This run uses the ASAP7 PDK with modified .lib files. The gates' delay, capacitance and power values were changed, so the results differ from those of the original ASAP7. The other PDK files (.lef, .gds, wire RC) are unchanged.

==> src/rtl/ps2_host_transmitter.sv <==
// PS/2 host-to-device transmitter.
// Sends one command byte to the keyboard over the shared open-drain clock/data pair.
// The frame is an inhibit pulse, request-to-send, 8 data bits LSB first, odd parity,
// a stop bit, and a device ACK.
// Optional build macro PS2_TX_TIMEOUT_EN enables a watchdog. It abandons a transfer
// when the device stops clocking and reports the abort through err.
module ps2_host_transmitter #(
  parameter int INHIBIT_CYCLES = 5000
`ifdef PS2_TX_TIMEOUT_EN
  ,
  parameter int TIMEOUT_CYCLES = 750000
`endif
) (
  input  logic       system_clk,
  input  logic       reset,
  input  logic [7:0] data_in,
  input  logic       send,
  input  logic       PS2_clk,
  input  logic       PS2_data,
  output logic       PS2_clk_drive_low,
  output logic       PS2_data_drive_low,
  output logic       busy,
  output logic       done,
  output logic       err
);

  localparam int INH_W = (INHIBIT_CYCLES > 2) ? $clog2(INHIBIT_CYCLES) : 1;
`ifdef PS2_TX_TIMEOUT_EN
  localparam int WD_W  = (TIMEOUT_CYCLES > 2) ? $clog2(TIMEOUT_CYCLES) : 1;
`endif

  typedef enum logic [2:0] {
    S_IDLE,
    S_INHIBIT,
    S_RTS,
    S_RELEASE_CLK,
    S_DATA,
    S_ACK,
    S_WAIT_IDLE
  } state_t;

  state_t           state_q, state_d;
  logic             clk_meta_q, clk_sync_q, clk_prev_q;
  logic             data_meta_q, data_sync_q;
  logic [9:0]       frame_q, frame_d;       // {stop, parity, data[7:0]}, shifted out LSB first
  logic [3:0]       bit_cnt_q, bit_cnt_d;
  logic [INH_W-1:0] inh_q, inh_d;
  logic             data_low_q, data_low_d; // data pull-down while the device clocks bits
  logic             done_q, done_d;
  logic             err_q, err_d;
  logic             fall_edge;
`ifdef PS2_TX_TIMEOUT_EN
  logic [WD_W-1:0]  wd_q, wd_d;
  logic             wd_active;
`endif

  // Two-flop synchronizers for both PS/2 lines; the flops reset to the idle-high line level
  always_ff @(posedge system_clk or posedge reset) begin
    if (reset) begin
      clk_meta_q  <= 1'b1;
      clk_sync_q  <= 1'b1;
      clk_prev_q  <= 1'b1;
      data_meta_q <= 1'b1;
      data_sync_q <= 1'b1;
    end else begin
      clk_meta_q  <= PS2_clk;
      clk_sync_q  <= clk_meta_q;
      clk_prev_q  <= clk_sync_q;
      data_meta_q <= PS2_data;
      data_sync_q <= data_meta_q;
    end
  end

  assign fall_edge = clk_prev_q & ~clk_sync_q;

  // State and datapath registers
  always_ff @(posedge system_clk or posedge reset) begin
    if (reset) begin
      state_q    <= S_IDLE;
      frame_q    <= '0;
      bit_cnt_q  <= '0;
      inh_q      <= '0;
      data_low_q <= 1'b0;
      done_q     <= 1'b0;
      err_q      <= 1'b0;
`ifdef PS2_TX_TIMEOUT_EN
      wd_q       <= '0;
`endif
    end else begin
      state_q    <= state_d;
      frame_q    <= frame_d;
      bit_cnt_q  <= bit_cnt_d;
      inh_q      <= inh_d;
      data_low_q <= data_low_d;
      done_q     <= done_d;
      err_q      <= err_d;
`ifdef PS2_TX_TIMEOUT_EN
      wd_q       <= wd_d;
`endif
    end
  end

  // Next-state and datapath update; bits advance only on device clock falling edges
  always_comb begin
    state_d    = state_q;
    frame_d    = frame_q;
    bit_cnt_d  = bit_cnt_q;
    inh_d      = inh_q;
    data_low_d = data_low_q;
    done_d     = 1'b0;
    err_d      = 1'b0;
`ifdef PS2_TX_TIMEOUT_EN
    wd_d       = wd_q;
`endif
    unique case (state_q)
      S_IDLE: begin
        inh_d      = '0;
        bit_cnt_d  = '0;
        data_low_d = 1'b0;
`ifdef PS2_TX_TIMEOUT_EN
        wd_d       = '0;
`endif
        if (send) begin
          frame_d = {1'b1, ~^data_in, data_in};
          state_d = S_INHIBIT;
        end
      end
      S_INHIBIT: begin
        if (inh_q == INH_W'(INHIBIT_CYCLES - 1)) begin
          inh_d   = '0;
          state_d = S_RTS;
        end else begin
          inh_d = inh_q + 1'b1;
        end
      end
      S_RTS: begin
        // The start bit stays on the line until the device's first falling edge
        data_low_d = 1'b1;
        bit_cnt_d  = '0;
        state_d    = S_RELEASE_CLK;
`ifdef PS2_TX_TIMEOUT_EN
        // The watchdog counts cycles since the RTS cycle
        wd_d       = WD_W'(1);
`endif
      end
      S_RELEASE_CLK: begin
        if (fall_edge) begin
          data_low_d = ~frame_q[0];
          frame_d    = {1'b1, frame_q[9:1]};
          bit_cnt_d  = 4'd1;
          state_d    = S_DATA;
        end
      end
      S_DATA: begin
        // Edges n=1..7 send data, n=8 sends parity, n=9 sends the stop bit (line released)
        if (fall_edge) begin
          data_low_d = ~frame_q[0];
          frame_d    = {1'b1, frame_q[9:1]};
          bit_cnt_d  = bit_cnt_q + 4'd1;
          if (bit_cnt_q == 4'd9) begin
            state_d = S_ACK;
          end
        end
      end
      S_ACK: begin
        if (fall_edge) begin
          if (!data_sync_q) begin
            state_d = S_WAIT_IDLE;
          end else begin
            err_d   = 1'b1;
            state_d = S_IDLE;
          end
        end
      end
      S_WAIT_IDLE: begin
        if (clk_sync_q && data_sync_q) begin
          done_d  = 1'b1;
          state_d = S_IDLE;
        end
      end
      default: begin
        state_d = S_IDLE;
      end
    endcase
`ifdef PS2_TX_TIMEOUT_EN
    if (wd_active) begin
      wd_d = wd_q + 1'b1;
      if ((wd_q == WD_W'(TIMEOUT_CYCLES - 1)) && !done_d && !err_d) begin
        err_d   = 1'b1;
        state_d = S_IDLE;
      end
    end
`endif
  end

`ifdef PS2_TX_TIMEOUT_EN
  assign wd_active = (state_q == S_RELEASE_CLK) || (state_q == S_DATA) ||
                     (state_q == S_ACK)         || (state_q == S_WAIT_IDLE);
`endif

  // Line drivers and status decoded from registered state, so reset releases the lines at once
  always_comb begin
    PS2_clk_drive_low  = (state_q == S_INHIBIT) || (state_q == S_RTS);
    PS2_data_drive_low = (state_q == S_RTS) ||
                         (((state_q == S_RELEASE_CLK) || (state_q == S_DATA)) && data_low_q);
    busy               = (state_q != S_IDLE);
    done               = done_q;
    err                = err_q;
  end

endmodule

==> config.mk <==
export PLATFORM = asap7
export DESIGN_NAME = ps2_host_transmitter
export DESIGN_NICKNAME = d
export VERILOG_FILES = /design/src/rtl/ps2_host_transmitter.sv
export SDC_FILE = /design/constraint.sdc
export NUM_CORES = 1
export LEC_CHECK = 0
export ABC_AREA = 1
export BUFFER_PORTS_ARGS = -buffer_cell BUFx2_ASAP7_75t_R
export CAP_MARGIN = 20
export CELL_PAD_IN_SITES_DETAIL_PLACEMENT = 1
export CELL_PAD_IN_SITES_GLOBAL_PLACEMENT = 1
export CORE_MARGIN = 3
export CORE_UTILIZATION = 43
export CORNER = TC
export DETAILED_ROUTE_END_ITERATION = 8
export GPL_ROUTABILITY_DRIVEN = 0
export PLACE_DENSITY = 0.76
export SYNTH_ARGS = -nofsm -noshare
export SYNTH_HDL_FRONTEND = slang
export SYNTH_SLANG_ARGS = --single-unit
export TC_NLDM_LIB_FILES = /design/modified/asap7sc7p5t_AO_RVT_TT_nldm_211120.lib /design/modified/asap7sc7p5t_INVBUF_RVT_TT_nldm_220122.lib /design/modified/asap7sc7p5t_OA_RVT_TT_nldm_211120.lib /design/modified/asap7sc7p5t_SIMPLE_RVT_TT_nldm_211120.lib /design/modified/asap7sc7p5t_SEQ_RVT_TT_nldm_220123.lib
==> constraint.sdc <==
# times in ps, capacitances in fF
create_clock -name system_clk -period 480 [get_ports system_clk]
set_clock_uncertainty 10 [all_clocks]
set_input_delay 120 -clock system_clk [delete_from_list [all_inputs] [get_ports system_clk]]
set_output_delay 120 -clock system_clk [all_outputs]
set_load 3 [all_outputs]
==> asap7_excerpts/config.mk <==
# From asap7/config.mk (excerpt)
# The design's config.mk overrides what is set with ?=.
export DONT_USE_CELLS          = *x1p*_ASAP7* *xp*_ASAP7*
export DONT_USE_CELLS          += SDF* ICG*
export PLACE_DENSITY ?= 0.60
export MIN_ROUTING_LAYER       ?= M2
export MIN_CLK_ROUTING_LAYER   ?= M4
export MAX_ROUTING_LAYER       ?= M7
==> asap7_excerpts/tech.lef <==
# From asap7/lef/asap7_tech_1x_201209.lef (excerpt)
LAYER M2
  TYPE ROUTING ;
  DIRECTION HORIZONTAL ;
  WIDTH 0.018 ;
  PITCH 0.045 0.036 ;
END M2
LAYER M3
  TYPE ROUTING ;
  DIRECTION VERTICAL ;
  PITCH 0.036 ;
  WIDTH 0.018 ;
END M3
LAYER M4
  TYPE ROUTING ;
  DIRECTION HORIZONTAL ;
  PITCH 0.048 ;
  WIDTH 0.024 ;
END M4
LAYER M5
  TYPE ROUTING ;
  DIRECTION VERTICAL ;
  PITCH 0.048 ;
  WIDTH 0.024 ;
END M5
LAYER M6
  TYPE ROUTING ;
  DIRECTION HORIZONTAL ;
  PITCH 0.064 ;
  WIDTH 0.032 ;
END M6
LAYER M7
  TYPE ROUTING ;
  DIRECTION VERTICAL ;
  PITCH 0.064 ;
  WIDTH 0.032 ;
  TYPE ROUTING ;
  DIRECTION VERTICAL ;
END M7
# From asap7/lef/asap7sc7p5t_28_R_1x_220121a.lef (excerpt)
SITE asap7sc7p5t
  CLASS CORE ;
  SIZE 0.054 BY 0.270 ;
END asap7sc7p5t
==> asap7_excerpts/setRC.tcl <==
# From asap7/setRC.tcl (excerpt)
# kohm/um and fF/um, for estimates until the routed wires are extracted.
set_layer_rc -layer M2 -resistance 4.62311E-02 -capacitance 1.84542E-01
set_layer_rc -layer M3 -resistance 3.63251E-02 -capacitance 1.53955E-01
set_layer_rc -layer M4 -resistance 2.03083E-02 -capacitance 1.89434E-01
set_layer_rc -layer M5 -resistance 1.93005E-02 -capacitance 1.71593E-01
set_layer_rc -layer M6 -resistance 1.18619E-02 -capacitance 1.76146E-01
set_layer_rc -layer M7 -resistance 1.25311E-02 -capacitance 1.47030E-01
set_wire_rc -signal -resistance 3.23151E-02 -capacitance 1.73323E-01
set_wire_rc -clock -resistance 5.13971E-02 -capacitance 1.44549E-01
==> asap7_excerpts/modified/cells.lib <==
/* Modified .lib (not the original ASAP7 values) */
/* Excerpt of the modified library that the flow read. Cells: for some kinds of gate, the type with
   the most total area after synthesis of the first run. Some cells of the worst setup path after
   synthesis of the first run are included. Some of that path's arcs have their delay table, with
   only the index points near the path's slews and loads. The other tables are samples, cut to their
   first index points. All files have the units and conditions of the first. Everything else is left
   out. */
/* /design/modified/asap7sc7p5t_AO_RVT_TT_nldm_211120.lib (modified) */
library (asap7sc7p5t_AO_RVT_TT_nldm_211120) {
  delay_model : table_lookup;
  capacitive_load_unit (1,ff);
  leakage_power_unit : "1pW";
  time_unit : "1ps";
  voltage_unit : "1V";
  input_threshold_pct_fall : 50;
  input_threshold_pct_rise : 50;
  nom_voltage : 0.7;
  output_threshold_pct_fall : 50;
  output_threshold_pct_rise : 50;
  slew_lower_threshold_pct_fall : 10;
  slew_lower_threshold_pct_rise : 10;
  slew_upper_threshold_pct_fall : 90;
  slew_upper_threshold_pct_rise : 90;
  lu_table_template (delay_template_7x7_x1) {
    variable_1 : input_net_transition;
    variable_2 : total_output_net_capacitance;
  }
  cell (AO21x1_ASAP7_75t_R) {
    area : 0.08748;
    leakage_power () {
      value : 43.6799;
    }
    pin (Y) {
      direction : output;
      function : "(A1 * A2) + (B)";
      timing () {
        related_pin : "A1";
        timing_sense : positive_unate;
        timing_type : combinational;
        cell_rise (delay_template_7x7_x1) {
          index_1 ("5, 10");
          index_2 ("0.72, 1.44");
          values ( \
            "24.7379, 29.5933", \
            "26.3816, 31.2347" \
          );
        }
      }
    }
    pin (A1) {
      direction : input;
      capacitance : 0.511543;
    }
    pin (A2) {
      direction : input;
      capacitance : 0.524418;
    }
    pin (B) {
      direction : input;
      capacitance : 0.525078;
    }
  }
}
/* /design/modified/asap7sc7p5t_INVBUF_RVT_TT_nldm_220122.lib (modified) */
library (asap7sc7p5t_INVBUF_RVT_TT_nldm_211120) {
  lu_table_template (delay_template_7x7_x1) {
    variable_1 : input_net_transition;
    variable_2 : total_output_net_capacitance;
  }
  cell (BUFx12f_ASAP7_75t_R) {
    area : 0.26244;
    leakage_power () {
      value : 311.047;
    }
    pin (Y) {
      direction : output;
      function : "A";
      timing () {
        related_pin : "A";
        timing_sense : positive_unate;
        timing_type : combinational;
        cell_fall (delay_template_7x7_x1) {
          index_1 ("10, 20, 40");
          index_2 ("5.76, 11.52");
          values ( \
            "25.7324, 29.0934", \
            "30.7039, 34.0526", \
            "39.1761, 42.6354" \
          );
        }
      }
    }
    pin (A) {
      direction : input;
      capacitance : 1.99145;
    }
  }
  cell (INVx1_ASAP7_75t_R) {
    area : 0.04374;
    leakage_power () {
      value : 28.6489;
    }
    pin (Y) {
      direction : output;
      function : "!A";
      timing () {
        related_pin : "A";
        timing_sense : negative_unate;
        timing_type : combinational;
        cell_fall (delay_template_7x7_x1) {
          index_1 ("40, 80, 160");
          index_2 ("2.88, 5.76");
          values ( \
            "34.4165, 49.0686", \
            "46.4752, 65.9995", \
            "62.1117, 89.2196" \
          );
        }
      }
    }
    pin (A) {
      direction : input;
      capacitance : 0.638526;
    }
  }
}
/* /design/modified/asap7sc7p5t_OA_RVT_TT_nldm_211120.lib (modified) */
library (asap7sc7p5t_OA_RVT_TT_nldm_211120) {
  lu_table_template (delay_template_7x7_x1) {
    variable_1 : input_net_transition;
    variable_2 : total_output_net_capacitance;
  }
  power_lut_template (power_template_7x7_x1) {
    variable_1 : input_transition_time;
    variable_2 : total_output_net_capacitance;
  }
  cell (OAI21x1_ASAP7_75t_R) {
    area : 0.11664;
    leakage_power () {
      value : 74.2451;
    }
    pin (Y) {
      direction : output;
      function : "(!A1 * !A2) + (!B)";
      timing () {
        related_pin : "A1";
        timing_sense : negative_unate;
        timing_type : combinational;
        cell_rise (delay_template_7x7_x1) {
          index_1 ("5, 10, 20");
          index_2 ("0.72, 1.44, 2.88");
          values ( \
            "8.78186, 11.2042, 16.0116", \
            "10.0713, 12.518, 17.3557", \
            "12.7459, 15.3195, 20.1742" \
          );
        }
      }
      internal_power () {
        related_pin : "B";
        when : "(!A1 * A2)";
        rise_power (power_template_7x7_x1) {
          index_1 ("5, 10, 20");
          index_2 ("0.72, 1.44");
          values ( \
            "0.41822, 0.422712", \
            "0.406038, 0.414173", \
            "0.400744, 0.403121" \
          );
        }
      }
    }
    pin (A1) {
      direction : input;
      capacitance : 1.12352;
    }
    pin (A2) {
      direction : input;
      capacitance : 0.962022;
    }
    pin (B) {
      direction : input;
      capacitance : 1.2632;
    }
  }
}
/* /design/modified/asap7sc7p5t_SIMPLE_RVT_TT_nldm_211120.lib (modified) */
library (asap7sc7p5t_SIMPLE_RVT_TT_nldm_211120) {
  lu_table_template (delay_template_7x7_x1) {
    variable_1 : input_net_transition;
    variable_2 : total_output_net_capacitance;
  }
  power_lut_template (power_template_7x7_x1) {
    variable_1 : input_transition_time;
    variable_2 : total_output_net_capacitance;
  }
  cell (AND3x1_ASAP7_75t_R) {
    area : 0.08748;
    leakage_power () {
      value : 53.4028;
    }
    pin (Y) {
      direction : output;
      function : "(A * B * C)";
      timing () {
        related_pin : "A";
        timing_sense : positive_unate;
        timing_type : combinational;
        cell_rise (delay_template_7x7_x1) {
          index_1 ("40, 80");
          index_2 ("1.44, 2.88, 5.76");
          values ( \
            "39.637, 47.0916, 60.5866", \
            "47.1572, 54.6729, 68.4365" \
          );
        }
      }
    }
    pin (A) {
      direction : input;
      capacitance : 0.678218;
    }
    pin (B) {
      direction : input;
      capacitance : 0.635967;
    }
    pin (C) {
      direction : input;
      capacitance : 0.635133;
    }
  }
  cell (NAND2x1_ASAP7_75t_R) {
    area : 0.08748;
    leakage_power () {
      value : 54.7413;
    }
    pin (Y) {
      direction : output;
      function : "(!A) + (!B)";
      timing () {
        related_pin : "A";
        timing_sense : negative_unate;
        timing_type : combinational;
        cell_rise (delay_template_7x7_x1) {
          index_1 ("20, 40, 80, 160");
          index_2 ("2.88, 5.76");
          values ( \
            "27.2928, 40.0239", \
            "35.6812, 48.531", \
            "48.7868, 64.7651", \
            "67.2315, 89.342" \
          );
        }
      }
      internal_power () {
        related_pin : "B";
        rise_power (power_template_7x7_x1) {
          index_1 ("5, 10, 20");
          index_2 ("0.72, 1.44, 2.88");
          values ( \
            "0.145421, 0.151206, 0.155891", \
            "0.1397, 0.144233, 0.149475", \
            "0.134041, 0.137489, 0.142713" \
          );
        }
      }
    }
    pin (A) {
      direction : input;
      capacitance : 1.25753;
    }
    pin (B) {
      direction : input;
      capacitance : 1.25772;
    }
  }
  cell (NOR2x1_ASAP7_75t_R) {
    area : 0.08748;
    leakage_power () {
      value : 35.287;
    }
    pin (Y) {
      direction : output;
      function : "(!A * !B)";
      timing () {
        related_pin : "A";
        timing_sense : negative_unate;
        timing_type : combinational;
        cell_rise (delay_template_7x7_x1) {
          index_1 ("5, 10, 20");
          index_2 ("0.72, 1.44, 2.88");
          values ( \
            "14.7189, 19.1684, 27.9339", \
            "17.1035, 21.5881, 30.3992", \
            "20.8895, 25.8797, 34.7381" \
          );
        }
      }
    }
    pin (A) {
      direction : input;
      capacitance : 1.20163;
    }
    pin (B) {
      direction : input;
      capacitance : 1.22062;
    }
  }
  cell (OR3x1_ASAP7_75t_R) {
    area : 0.08748;
    leakage_power () {
      value : 54.3326;
    }
    pin (Y) {
      direction : output;
      function : "(A) + (B) + (C)";
      timing () {
        related_pin : "A";
        timing_sense : positive_unate;
        timing_type : combinational;
        cell_rise (delay_template_7x7_x1) {
          index_1 ("5, 10, 20");
          index_2 ("0.72, 1.44, 2.88");
          values ( \
            "17.1631, 21.1108, 28.6131", \
            "19.3247, 23.265, 30.7791", \
            "23.0335, 26.9833, 34.5057" \
          );
        }
      }
    }
    pin (A) {
      direction : input;
      capacitance : 0.692066;
    }
    pin (B) {
      direction : input;
      capacitance : 0.647083;
    }
    pin (C) {
      direction : input;
      capacitance : 0.647417;
    }
  }
  cell (TIEHIx1_ASAP7_75t_R) {
    area : 0.04374;
    leakage_power () {
      value : 0.534868;
    }
    pin (H) {
      direction : output;
      function : "1";
    }
  }
  cell (XOR2x2_ASAP7_75t_R) {
    area : 0.16038;
    leakage_power () {
      value : 93.3251;
    }
    pin (Y) {
      direction : output;
      function : "(A * !B) + (!A * B)";
      timing () {
        related_pin : "A";
        timing_sense : positive_unate;
        timing_type : combinational;
        when : "!B";
        cell_rise (delay_template_7x7_x1) {
          index_1 ("5, 10, 20");
          index_2 ("1.44, 2.88");
          values ( \
            "27.9968, 32.7449", \
            "29.4629, 34.2077", \
            "32.1814, 36.9041" \
          );
        }
      }
    }
    pin (A) {
      direction : input;
      capacitance : 1.18788;
    }
    pin (B) {
      direction : input;
      capacitance : 1.25392;
    }
  }
}
/* /design/modified/asap7sc7p5t_SEQ_RVT_TT_nldm_220123.lib (modified) */
library (asap7sc7p5t_SEQ_RVT_TT_nldm_220123) {
  lu_table_template (delay_template_7x7) {
    variable_1 : input_net_transition;
    variable_2 : total_output_net_capacitance;
  }
  power_lut_template (passive_power_template_7x1) {
    variable_1 : input_transition_time;
  }
  cell (DFFASRHQNx1_ASAP7_75t_R) {
    area : 0.37908;
    leakage_power () {
      value : 216.416;
    }
    pin (QN) {
      direction : output;
      function : "IQN";
      timing () {
        related_pin : "CLK";
        timing_sense : non_unate;
        timing_type : rising_edge;
        cell_fall (delay_template_7x7) {
          index_1 ("5, 10");
          index_2 ("0.72, 1.44, 2.88");
          values ( \
            "42.8994, 47.6691, 55.1172", \
            "44.3028, 49.0835, 56.5352" \
          );
        }
      }
    }
    pin (CLK) {
      direction : input;
      capacitance : 0.583253;
      internal_power () {
        when : "(!D * !RESETN * !SETN * !QN)";
        rise_power (passive_power_template_7x1) {
          index_1 ("5, 10");
          values ( \
            "0.301726, 0.298442" \
          );
        }
      }
    }
    pin (D) {
      direction : input;
      capacitance : 0.707716;
    }
    pin (RESETN) {
      direction : input;
      capacitance : 0.932135;
    }
    pin (SETN) {
      direction : input;
      capacitance : 1.36011;
    }
    ff (IQN,IQNN) {
      clear : "!SETN";
      clocked_on : "CLK";
      next_state : "!D";
      preset : "!RESETN";
    }
  }
}
The following results are with the modified .lib, not the original.
# Word-level counts from Yosys, hierarchy flattened
# Index checks and enable logic that the tools add are counted.
dict set report classes {
  n_addsub 2
  bitwise 3
  n_reduce_logical 18
  n_eq_ne 16
  mux 24
}
# operator count
set op_table {}
lappend op_table {{$pmux W13 S2} 1}
lappend op_table {{$mux W3} 8}
lappend op_table {{$pmux W3 S7} 1}
lappend op_table {{$mux W10} 2}
lappend op_table {{$pmux W10 S2} 1}
lappend op_table {{$ne A2 B2 Y1 const B} 7}
lappend op_table {{$add A13 B1 Y13 const B} 1}
lappend op_table {{$eq A13 B13 Y1 const B} 1}
lappend op_table {{$mux W13} 1}
lappend op_table {{$pmux W4 S3} 1}
lappend op_table {{$eq A3 B3 Y1 const B} 3}
lappend op_table {{$reduce_bool A3 Y1} 3}
lappend op_table {{$mux W4} 2}
lappend op_table {{$reduce_xnor A8 Y1} 1}
lappend op_table {{$reduce_and A7 Y1} 1}
lappend op_table {{$eq A3 B2 Y1 const B} 2}
lappend op_table {{$mux W1} 6}
lappend op_table {{$reduce_and A3 Y1} 2}
lappend op_table {{$add A4 B1 Y4 const B} 1}
lappend op_table {{$eq A4 B4 Y1 const B} 1}
lappend op_table {{$reduce_bool A2 Y1} 2}
lappend op_table {{$reduce_or A2 Y1} 2}
lappend op_table {{$eq A3 B1 Y1 const B} 1}
lappend op_table {{$logic_not A3 Y1} 1}
lappend op_table {{7 further kinds} 11}
dict set report totals {
  wordCells 75
  out_inout_bits 5
  register_bits 38
  input_bits 13
}

# Longest topological paths before layout
# Gate-level depths: netlist of the first run.
dict set report depth {
  depth_word 4
  mapped_depth 10
  depth_no_buf 8
}

# Worst setup path before layout of the first run
# OpenSTA, ideal clock, no wires.
dict set report synth_timing {
  path_kind {flip-flop to output port}
  from {register state_q[0]}
  to {output port PS2_clk_drive_low}
  stages_incl_launch_ff 6
  path_buffers 1
  t_required_ps 350.0
  t_arrival_ps 264.6
  setup_slack_ps 85.4
  cell_sequence {DFFASRHQNx1 > BUFx12f > INVx1 > AND3x1 > INVx1 > NAND2x1}
}
dict set report synth_via {
  elab_chain_len 2
  word_cells_on_any_way 3
  classes_between {eq/ne (2); reduce/logical (1)}
}
# item line_no
set synth_rtl {}
lappend synth_rtl {{from (decl)} 42} ;# state_t state_q, state_d;
lappend synth_rtl {{from (signal assigned)} 90} ;# state_q <= state_d;
lappend synth_rtl {{$eq A3 B1 Y1 / $eq A3 B2 Y1 (equally long branches)} 203} ;# PS2_clk_drive_low = (state_q == S_INHIBIT) || (state_q == S_RTS);
lappend synth_rtl {{$logic_or A1 B1 Y1 *} 203}
lappend synth_rtl {{to (decl)} 20} ;# output logic PS2_clk_drive_low,
# Every way passes the cells marked *; elsewhere a longest branch is shown, timed or not.

# Worst setup path in the final report of the first run
# Ends and elaborated chain as after synthesis.

# Use of the excerpt's cells after synthesis of the first run
# lib_cell count total_area_um2
set synth_cell_usage {}
lappend synth_cell_usage {DFFASRHQNx1 38 14.405}
lappend synth_cell_usage {OAI21x1 26 3.033}
lappend synth_cell_usage {NAND2x1 24 2.100}
lappend synth_cell_usage {INVx1 39 1.706}
lappend synth_cell_usage {AO21x1 16 1.400}
lappend synth_cell_usage {NOR2x1 13 1.137}
lappend synth_cell_usage {AND3x1 11 0.962}
lappend synth_cell_usage {XOR2x2 5 0.802}
lappend synth_cell_usage {BUFx12f 3 0.787}
lappend synth_cell_usage {OR3x1 4 0.350}
lappend synth_cell_usage {TIEHIx1 1 0.044}
lappend synth_cell_usage {{types not in the excerpt (18)} 78 8.631}
lappend synth_cell_usage {{all cells} 258 35.356}

# Slew, load and delay along the worst setup path after synthesis of the first run
# OpenSTA, ideal clock, no wires.
dict set report synth_path_start {
  path_kind {flip-flop to output port}
  launch_clock_arrival_ps 0.0
}
# lib_cell arc edge_in_out input_transition_ps fanout load_cap_fF arc_delay_ps
set synth_path_arcs {}
lappend synth_path_arcs {DFFASRHQNx1 {CLK -> QN} {rise -> fall} 0.0 1 1.99 49.1}
lappend synth_path_arcs {BUFx12f {A -> Y} {fall -> fall} 26.0 9 8.93 35.1}
lappend synth_path_arcs {INVx1 {A -> Y} {fall -> rise} 15.6 6 4.23 34.7}
lappend synth_path_arcs {AND3x1 {A -> Y} {rise -> rise} 55.7 5 4.17 56.1}
lappend synth_path_arcs {INVx1 {A -> Y} {rise -> fall} 48.4 5 4.81 47.5}
lappend synth_path_arcs {NAND2x1 {A -> Y} {fall -> rise} 57.7 1 3.00 42.1}
dict set report synth_capture {
  t_arrival_ps 264.6
  t_required_ps 350.0
  setup_slack_ps 85.4
}

The following results are with the modified .lib, not the original.
==> impl_metrics.py, run 1 <==
metrics = {
    "power": {
        "power_uw": 480,
        "peakVddDrop_mv": 2.47,
        "leakagePower_nw": 14.3,
        "p_per_area_mw_per_mm2": 12100,
    },
    "layout": {
        "antennaDiodeCount": 0,
        "finalNetCount": 324,
        "utilization_pct": 50.8,
        "n_fill_cell": 562,
        "area_delta_synth_final_pct": 11.9,
        "drive_gt1_share_pct": 25.3,
    },
    "worst_setup_path": {
        "worstPathCellList": "INVx1, AND3x1, INVx2, NAND2x1, BUFx2",
        "required_ps": 350,
        "critPathBufInv": 3,
        "critPathSlowestCell": "DFFASRHQNx1",
        "endpoint_kind": "primary output",
        "critical_path_class": "flip-flop to primary output",
        "critPathArrivalTime_ps": 317,
        "slowest_delay_ps": 59,
        "crit_fanout": 5,
        "critPathTopFamily": "buffers and inverters",
        "startpoint_type": "flip-flop",
    },
    "sta": {
        "maxSlewViolCount": 0,
        "post-route-min-period_ps": 447,
        "hold_viol": 0,
        "fin_ws_ps": 33.3,
        "worst_slew_pin_slew_ps": 137,
        "totalNegativeSetupSlack_ps": 0,
        "finalSetupViolCount": 0,
        "final.period_utilization_pct": 93.1,
        "clock.fmax_mhz": 2240,
        "slew_headroom_pct": 57.2,
        "fin_hold_ws_ps": 29.6,
        "rsz0062_at_grt": "false",
    },
    "clock_network": {
        "cts_buffers": 5,
        "cts_sinks": 38,
        "cts_max_level": 2,
        "clock-root-buffer": "BUFx2",
        "clockBufferDepth": 2,
        "cts_tree": "built",
        "clkSlewWorstSetupHoldPaths_ps": 61,
        "insertion_delay_ps": 82,
    },
    "min_path": {
        "min_path_type": "input port to flip-flop",
    },
    "floorplan": {
        "ios": 18,
        "rows": 32,
        "die_x_um": 15.1,
        "dieArea_um2": 227,
        "die_h_um": 15.1,
        "core-area_um2": 77.9,
        "initial_core_util_pct": 45.4,
    },
    "drt": {
        "vias_per_cell": 6.15,
        "wirelength_um": 647,
        "via_count": 2312,
        "first_iter_violations": 59,
        "routedWlPerCell_um": 1.72,
        "first_pass_iters": 2,
        "ant_nets": 0,
        "drc": 0,
    },
    "placement": {
        "port_buffers": 17,
        "hpwlAfterDp_um": 502,
        "post-place-ws_ps": 82.0,
    },
    "synth": {
        "synth_area_per_cell_um2": 0.137,
        "yosysSeqAreaShare_pct": 40.7,
        "synth_area_um2": 35.4,
        "yosys_warnings": 1,
        "ys_seq_elements": 38,
        "synth_cells": 258,
        "synthDistinctLibCells": 29,
    },
    "global_routing": {
        "globalRouteOverflowTotal": 0,
        "grt_pass1_wl_um": 1070,
        "grt_usage_pct": 3.56,
        "grt_pass1_vias": 2152,
        "grt_max_degree": 22,
    },
    "status": {
        "outcome": "completed",
    },
    "run": {
        "drv_cap": 0,
    },
}
## kinds of logic after synthesis
| kind of cell | count (synthesis) | share of synthesized area, % |
|---|---|---|
| compound gates | 77 | 24.0 |
| simple gates | 76 | 20.5 |
| other cells | 1 | 0.124 |
| flops | 38 | 40.7 |
| buf+inv | 57 | 10.6 |
| xor+xnor | 9 | 4.08 |
## metal layers
metal  up-vias  wire length (um)  GRT usage [%]
M1         912                 -              -
M2        1313               286           8.64
M3          72               286           5.95
M4          15                50           1.67
M5           0                23           1.24
M6           0                 0              0
M7           -                 0              0
## sequential cells by signal, indices dropped and copies added (netlist names)
register	cells
inh_q	13
frame_q	10
bit_cnt_q	4
state_q	3
clk_meta_q	1
clk_prev_q	1
clk_sync_q	1
data_low_q	1
data_meta_q	1
data_sync_q	1
done	1
err	1
## path summary, 6_finish.rpt
kind	cells past startpoint	slack, ps	startpoint	to
hold / removal	1	30	PS2_data	data_meta_q
hold reg to reg	1	33	data_meta_q	data_sync_q
setup reg to reg	6	133	state_q[2]	frame_q[6]
min in group asynchronous	2	69	reset	frame_q[4]
max in group asynchronous	3	260	reset	clk_prev_q
setup / recovery	5	33	state_q[0]	PS2_clk_drive_low
## cell usage in the layout, fill, tap and decap left out, types with 2 or more instances in the layout
| master | synthesis | routed |
|---|---|---|
| BUFx3 | 2 | 6 |
| XNOR2x2 | 4 | 4 |
| AND2x2 | 7 | 7 |
| DFFASRHQNx1 | 38 | 38 |
| NOR2x1 | 13 | 13 |
| INVx3 | 1 | 2 |
| OAI21x1 | 26 | 26 |
| NAND3x1 | 4 | 4 |
| TIEHIx1 | 1 | 38 |
| OA211x2 | 2 | 2 |
| AND4x1 | 9 | 9 |
| BUFx2 | 8 | 22 |
| OA21x2 | 20 | 20 |
| NAND2x2 | 3 | 3 |
| XOR2x2 | 5 | 5 |
| AO21x1 | 16 | 16 |
| AOI21x1 | 3 | 3 |
| INVx2 | 2 | 5 |
| OAI22x1 | 7 | 7 |
| INVx1 | 39 | 37 |
| AND3x1 | 11 | 11 |
| NAND2x1 | 24 | 24 |
| OR3x1 | 4 | 4 |
## cells in the mapped netlist, drive strengths merged
library cell	number	area, um^2
AO22	1	0.131
TIEHI	1	0.0437
DFFASRHQN	38	14.4
OA21	20	2.04
OR4	1	0.102
NAND3	4	0.642
AOI21	3	0.350
AND4	9	0.919
BUF	15	1.84
XNOR2	4	0.642
XOR2	5	0.802
INV	42	1.90
OA22	1	0.146
OAI22	7	1.02
OR3	4	0.350
AND2	7	0.612
OA211	2	0.233
AO21	16	1.40
AND3	11	0.962
NOR2	13	1.14
OAI21	26	3.03
AO32	1	0.117
NAND2	27	2.54
## cell type report
type | count | area, um^2 | share of cell area, %
inverters | 42 | 1.92 | 4.87
repair buffers | 24 | 1.91 | 4.83
clock inverters | 2 | 0.131 | 0.332
flip-flops and latches | 38 | 14.4 | 36.4
multi-input cells | 162 | 17.2 | 43.4
clock buffers | 6 | 0.481 | 1.22
tie cells | 38 | 1.66 | 4.20
well taps | 64 | 1.87 | 4.72
## timing repair
action | 4_1_cts | 5_1_grt
gates resized for setup | 0 | 1
endpoints found under the setup margin | 1 | 1
setup buffers | 3 | 0
hold buffers | 0 | 0
## through the flow
step	instance area (um^2)	cells
floorplan	37.0	295
global placement	38.7	365
detailed placement	38.7	365
CTS	39.5	376
global route	39.6	376
finish	39.6	376
## power breakdown
part	internal (mW)	leakage [nW]	switching, mW
Combinational	0.118	9.36	0.173
Clock	0.0120	0.260	0.0366
Sequential	0.121	4.68	0.0196
No activity file was read; power rests on OpenSTA's default activity.
==> inputs of run 2 (changes only) <==
--- a/config.mk
+++ b/config.mk
@@ -15,7 +15,7 @@
 export CORNER = TC
 export DETAILED_ROUTE_END_ITERATION = 8
 export GPL_ROUTABILITY_DRIVEN = 0
-export PLACE_DENSITY = 0.76
+export PLACE_DENSITY_LB_ADDON = 0.1
 export SYNTH_ARGS = -nofsm -noshare
 export SYNTH_HDL_FRONTEND = slang
 export SYNTH_SLANG_ARGS = --single-unit
The following results are with the modified .lib, not the original.
==> run 2 against run 1 <==
- via count fell by 1.3%
- count of clock-buffer cells in the layout is 1 lower
- clock power down 2%
- cell count did not move
- routed wire length fell by 0.15%
- sequential power about the same
- critical path depth fell by 1
- critical path type unchanged
- largest cell class unchanged
==> impl_metrics.py, run 2 (same netlist as run 1, synthesis figures left out) <==
metrics = {
    "sta": {
        "slew_headroom_pct": 41.2,
        "rsz0062_at_grt": "false",
        "post-route-min-period_ps": 452,
        "worst_slew_pin_slew_ps": 188,
        "hold_viol": 0,
        "clock.fmax_mhz": 2210,
        "totalNegativeSetupSlack_ps": 0,
        "maxSlewViolCount": 0,
        "finalSetupViolCount": 0,
        "final.period_utilization_pct": 94.2,
    },
    "global_routing": {
        "grt_usage_pct": 3.55,
        "grt_pass1_vias": 2148,
        "grt_pass1_wl_um": 1060,
        "globalRouteOverflowTotal": 0,
        "grt_max_degree": 25,
    },
    "min_path": {
        "min_path_type": "input port to flip-flop",
    },
    "floorplan": {
        "ios": 18,
        "core-area_um2": 77.9,
        "die_x_um": 15.1,
        "dieArea_um2": 227,
        "rows": 32,
        "die_h_um": 15.1,
        "initial_core_util_pct": 45.4,
    },
    "worst_setup_path": {
        "required_ps": 350,
        "crit_fanout": 9,
        "endpoint_kind": "primary output",
        "critical_path_class": "flip-flop to primary output",
        "critPathArrivalTime_ps": 322,
        "startpoint_type": "flip-flop",
    },
    "clock_network": {
        "cts_buffers": 5,
        "cts_max_level": 2,
        "holdBufCountCts": 0,
        "cts_sinks": 38,
        "clkSlewWorstSetupHoldPaths_ps": 63,
        "clockBufferDepth": 2,
        "cts_tree": "built",
        "clock-root-buffer": "BUFx2",
        "insertion_delay_ps": 82,
    },
    "placement": {
        "placedCellCount": 366,
        "hpwlAfterDp_um": 502,
        "port_buffers": 17,
    },
    "drt": {
        "first_pass_iters": 2,
        "m4_length_um": 44,
        "vias_per_cell": 6.07,
        "dr_wl_m3_um": 287,
        "wirelength_um": 646,
        "drc": 0,
        "routedWlPerCell_um": 1.72,
        "ant_nets": 0,
        "first_iter_violations": 36,
        "wl_m2_um": 290,
        "via_count": 2282,
        "top_layer": "M5",
    },
    "power": {
        "leakagePower_nw": 14.3,
        "peakVddDrop_mv": 2.38,
        "power_uw": 480,
        "p_per_area_mw_per_mm2": 12200,
    },
    "layout": {
        "drive_gt1_share_pct": 25.3,
        "largest_reg_flops": 13,
        "reg_top3": "inh_q x13, frame_q x10, bit_cnt_q x4",
        "antennaDiodeCount": 0,
        "regMostFlops": "inh_q",
        "area_delta_synth_final_pct": 11.7,
        "final_cell_mix": "DFFASRHQNx1 (38), TIEHIx1 (38), INVx1 (37), OAI21x1 (26), NAND2x1 (24)",
        "finalNetCount": 324,
        "layout.cells.non_filler": 376,
        "n_fill_cell": 558,
    },
    "status": {
        "outcome": "completed",
    },
    "run": {
        "drv_cap": 0,
    },
}
-- run 2: changes by cell type in the layout (fill, tap and decap cells not counted), sizes merged --
cell | before | now
BUF | 30 | 29
INV | 44 | 45
-- run 2: through the flow --
| step | utilization (%) | instance area, um^2 | hold WS (ps) | worst slack, ps |
|---|---|---|---|---|
| floorplan | - | 37.0 | 33.3 | 85.4 |
| global placement | 49.7 | 38.7 | 33.4 | 84.0 |
| detailed placement | 49.7 | 38.7 | 34.2 | 82.0 |
| CTS | 50.7 | 39.5 | 26.0 | 6.80 |
| global route | 50.7 | 39.5 | 23.3 | 9.86 |
| finish | 50.7 | 39.5 | 29.8 | 27.7 |
-- run 2: final timing paths --
kind                       slack [ps]   startpoint           to  depth (start not counted)
max                                28   state_q[1]         busy                          4
min                                30      PS2_clk   clk_meta_q                          1
max reg2reg                       130   state_q[2]   frame_q[1]                          6
min reg2reg                        33  data_meta_q  data_sync_q                          1
max in group asynchronous         254        reset    inh_q[11]                          3
min in group asynchronous          84        reset   frame_q[2]                          2
-- run 2: area by class of cell --
type / count / area, um^2 / share of cell area [%]
multi-input cells: 162 / 17.2 / 43.5
clock buffers: 5 / 0.365 / 0.923
inverters: 42 / 1.92 / 4.87
tie cells: 38 / 1.66 / 4.21
clock inverters: 3 / 0.233 / 0.591
repair buffers: 24 / 1.85 / 4.69
well taps: 64 / 1.87 / 4.73
flip-flops and latches: 38 / 14.4 / 36.5
-- run 2: what timing repair did --
action                                  in CTS  in global routing
pin swaps                                    0                  0
endpoints found under the setup margin       1                  1
setup buffers                                2                  0
gates cloned                                 0                  0
gates resized for setup                      0                  1
-- run 2: critical path, stage by stage (launching register included) --
cell and delay (ps):
DFFASRHQNx1 65, BUFx3 48, AND3x1 50, INVx1 30
BUFx2 46
-- run 2: report_power, final --
group / switching, mW / internal (mW) / total (mW)
Sequential: 0.0195 / 0.121 / 0.141
Clock: 0.0379 / 0.00996 / 0.0478
Combinational: 0.174 / 0.117 / 0.291
Total: 0.231 / 0.248 / 0.480
-- run 2: per-layer routing --
layer  global-route usage [%]  vias to the layer above
M1                          -                      912
M2                       8.49                     1291
M3                       6.12                       66
M4                       1.52                       13
M5                       1.24                        0
M6                          0                        0
M7                          0                        -
==> inputs of run 3 (changes only) <==
--- a/config.mk
+++ b/config.mk
@@ -11,7 +11,7 @@
 export CELL_PAD_IN_SITES_DETAIL_PLACEMENT = 1
 export CELL_PAD_IN_SITES_GLOBAL_PLACEMENT = 1
 export CORE_MARGIN = 3
-export CORE_UTILIZATION = 43
+export CORE_UTILIZATION = 49
 export CORNER = TC
 export DETAILED_ROUTE_END_ITERATION = 8
 export GPL_ROUTABILITY_DRIVEN = 0
The following results are with the modified .lib, not the original.
==> run 3 against run 2 <==
- global-route usage rose by 0.30 points
- via count is 4.1% higher
- largest cell class unchanged
- hold slack got worse by 3.7 ps
- routed wire length rose by 0.77%
- die area is 7.5% lower
- sequential power about the same
- sequential share of layout area shrank 0.054 points
- utilization grew 7.3 points
- critical path depth unchanged
- largest power group unchanged
- critical path type unchanged
==> impl_metrics.py, run 3 (same netlist as run 1, synthesis figures left out) <==
metrics = {
    "status": {
        "outcome": "completed",
    },
    "floorplan": {
        "ios": 18,
        "die_h_um": 14.5,
        "initial_core_util_pct": 51.8,
        "core-area_um2": 68.2,
        "rows": 30,
        "die_x_um": 14.5,
        "dieArea_um2": 210,
    },
    "clock_network": {
        "cts_max_level": 2,
        "clockBufferDepth": 2,
        "holdBufCountCts": 0,
        "clock-root-buffer": "BUFx2",
        "cts_tree": "built",
        "clkSlewWorstSetupHoldPaths_ps": 65,
        "cts_buffers": 5,
        "cts_sinks": 38,
        "insertion_delay_ps": 83,
    },
    "sta": {
        "post-route-min-period_ps": 449,
        "totalNegativeSetupSlack_ps": 0,
        "hold_viol": 0,
        "finalSetupViolCount": 0,
        "maxSlewViolCount": 0,
        "final.period_utilization_pct": 93.6,
        "worst_slew_pin_slew_ps": 172,
        "clock.fmax_mhz": 2230,
        "slew_headroom_pct": 46.3,
        "rsz0062_at_grt": "false",
    },
    "global_routing": {
        "grt_max_degree": 23,
        "top_usage_layer": "M2",
        "use_m3_pct": 6.82,
        "grtUsagem2_pct": 9.12,
        "grt_pass1_vias": 2281,
        "grt_usage_pct": 3.84,
        "grt_util_m4_pct": 1.59,
        "globalRouteOverflowTotal": 0,
        "grt_pass1_wl_um": 1090,
    },
    "drt": {
        "first_iter_violations": 39,
        "via_count": 2375,
        "wirelength_um": 651,
        "ant_nets": 0,
        "vias_per_cell": 6.35,
        "drc": 0,
        "first_pass_iters": 4,
        "routedWlPerCell_um": 1.74,
    },
    "placement": {
        "placedCellCount": 362,
        "hpwlAfterDp_um": 494,
        "port_buffers": 17,
    },
    "layout": {
        "layout.cells.non_filler": 374,
        "area_delta_synth_final_pct": 11.8,
        "reg_top3": "inh_q x13, frame_q x10, bit_cnt_q x4",
        "antennaDiodeCount": 0,
        "drive_gt1_share_pct": 25.8,
        "finalNetCount": 326,
        "largest_reg_flops": 13,
        "final_cell_mix": "DFFASRHQNx1 (38), TIEHIx1 (38), INVx1 (37), OAI21x1 (26), NAND2x1 (24)",
        "regMostFlops": "inh_q",
    },
    "power": {
        "peakVddDrop_mv": 3.10,
        "p_per_area_mw_per_mm2": 12200,
        "leakagePower_nw": 14.4,
    },
    "run": {
        "drv_cap": 0,
    },
    "min_path": {
        "min_path_type": "flip-flop to flip-flop",
    },
    "worst_setup_path": {
        "critical_path_class": "flip-flop to primary output",
        "critPathArrivalTime_ps": 319,
        "startpoint_type": "flip-flop",
        "required_ps": 350,
        "endpoint_kind": "primary output",
        "crit_fanout": 6,
    },
}
run 3: timing repair:
action	in CTS	in global routing
gates cloned	0	0
pin swaps	0	0
resized for setup	0	1
setup endpoints to repair	1	1
setup buffers	4	0
run 3: worst paths after layout:
kind	startpoint	cells past startpoint	to	slack [ps]
worst max-delay path	state_q[1]	4	busy	31
worst min-delay path	data_meta_q	1	data_sync_q	26
worst max register to register	state_q[2]	6	frame_q[2]	126
worst min register to register	data_meta_q	1	data_sync_q	26
max in group asynchronous	reset	3	data_sync_q	255
min in group asynchronous	reset	2	frame_q[1]	77
run 3: per-layer routing:
metal,vias up,routed length (um)
M6,0,0
M7,-,0
M1,916,-
M3,83,290
M2,1356,284
M4,20,53
M5,0,21
run 3: per-stage QoR:
step	utilization (%)	area (um^2)	total power, mW	hold WS [ps]	setup slack [ps]
after floorplan	-	37.0	0.424	33.3	85.4
after global placement	56.5	38.6	0.431	33.7	85.1
after detailed placement	56.5	38.6	0.433	34.7	80.1
after CTS	57.9	39.5	0.484	27.5	9.42
after global routing	57.9	39.5	0.504	23.0	11.1
final	57.9	39.5	0.483	26.1	30.9
run 3: area by class of cell:
cell class | instances | area [um^2]
multi-input combinational | 162 | 17.2
tap | 60 | 1.75
timing repair buffer | 26 | 2.03
clock buffer | 5 | 0.365
clock inverter | 3 | 0.233
inverter | 42 | 1.92
tie | 38 | 1.66
fill | 523 | 28.7
sequential | 38 | 14.4
run 3: power by group:
part	internal, mW	leakage [nW]	switching (mW)
logic	0.119	9.41	0.174
clock network	0.0102	0.273	0.0387
registers	0.121	4.68	0.0201
total	0.250	14.4	0.232
run 3: critical path, cell delays in order (launching register included):
cell and delay [ps]:
DFFASRHQNx1 68, BUFx3 46, AND3x1 47, INVx1 29, BUFx2 45
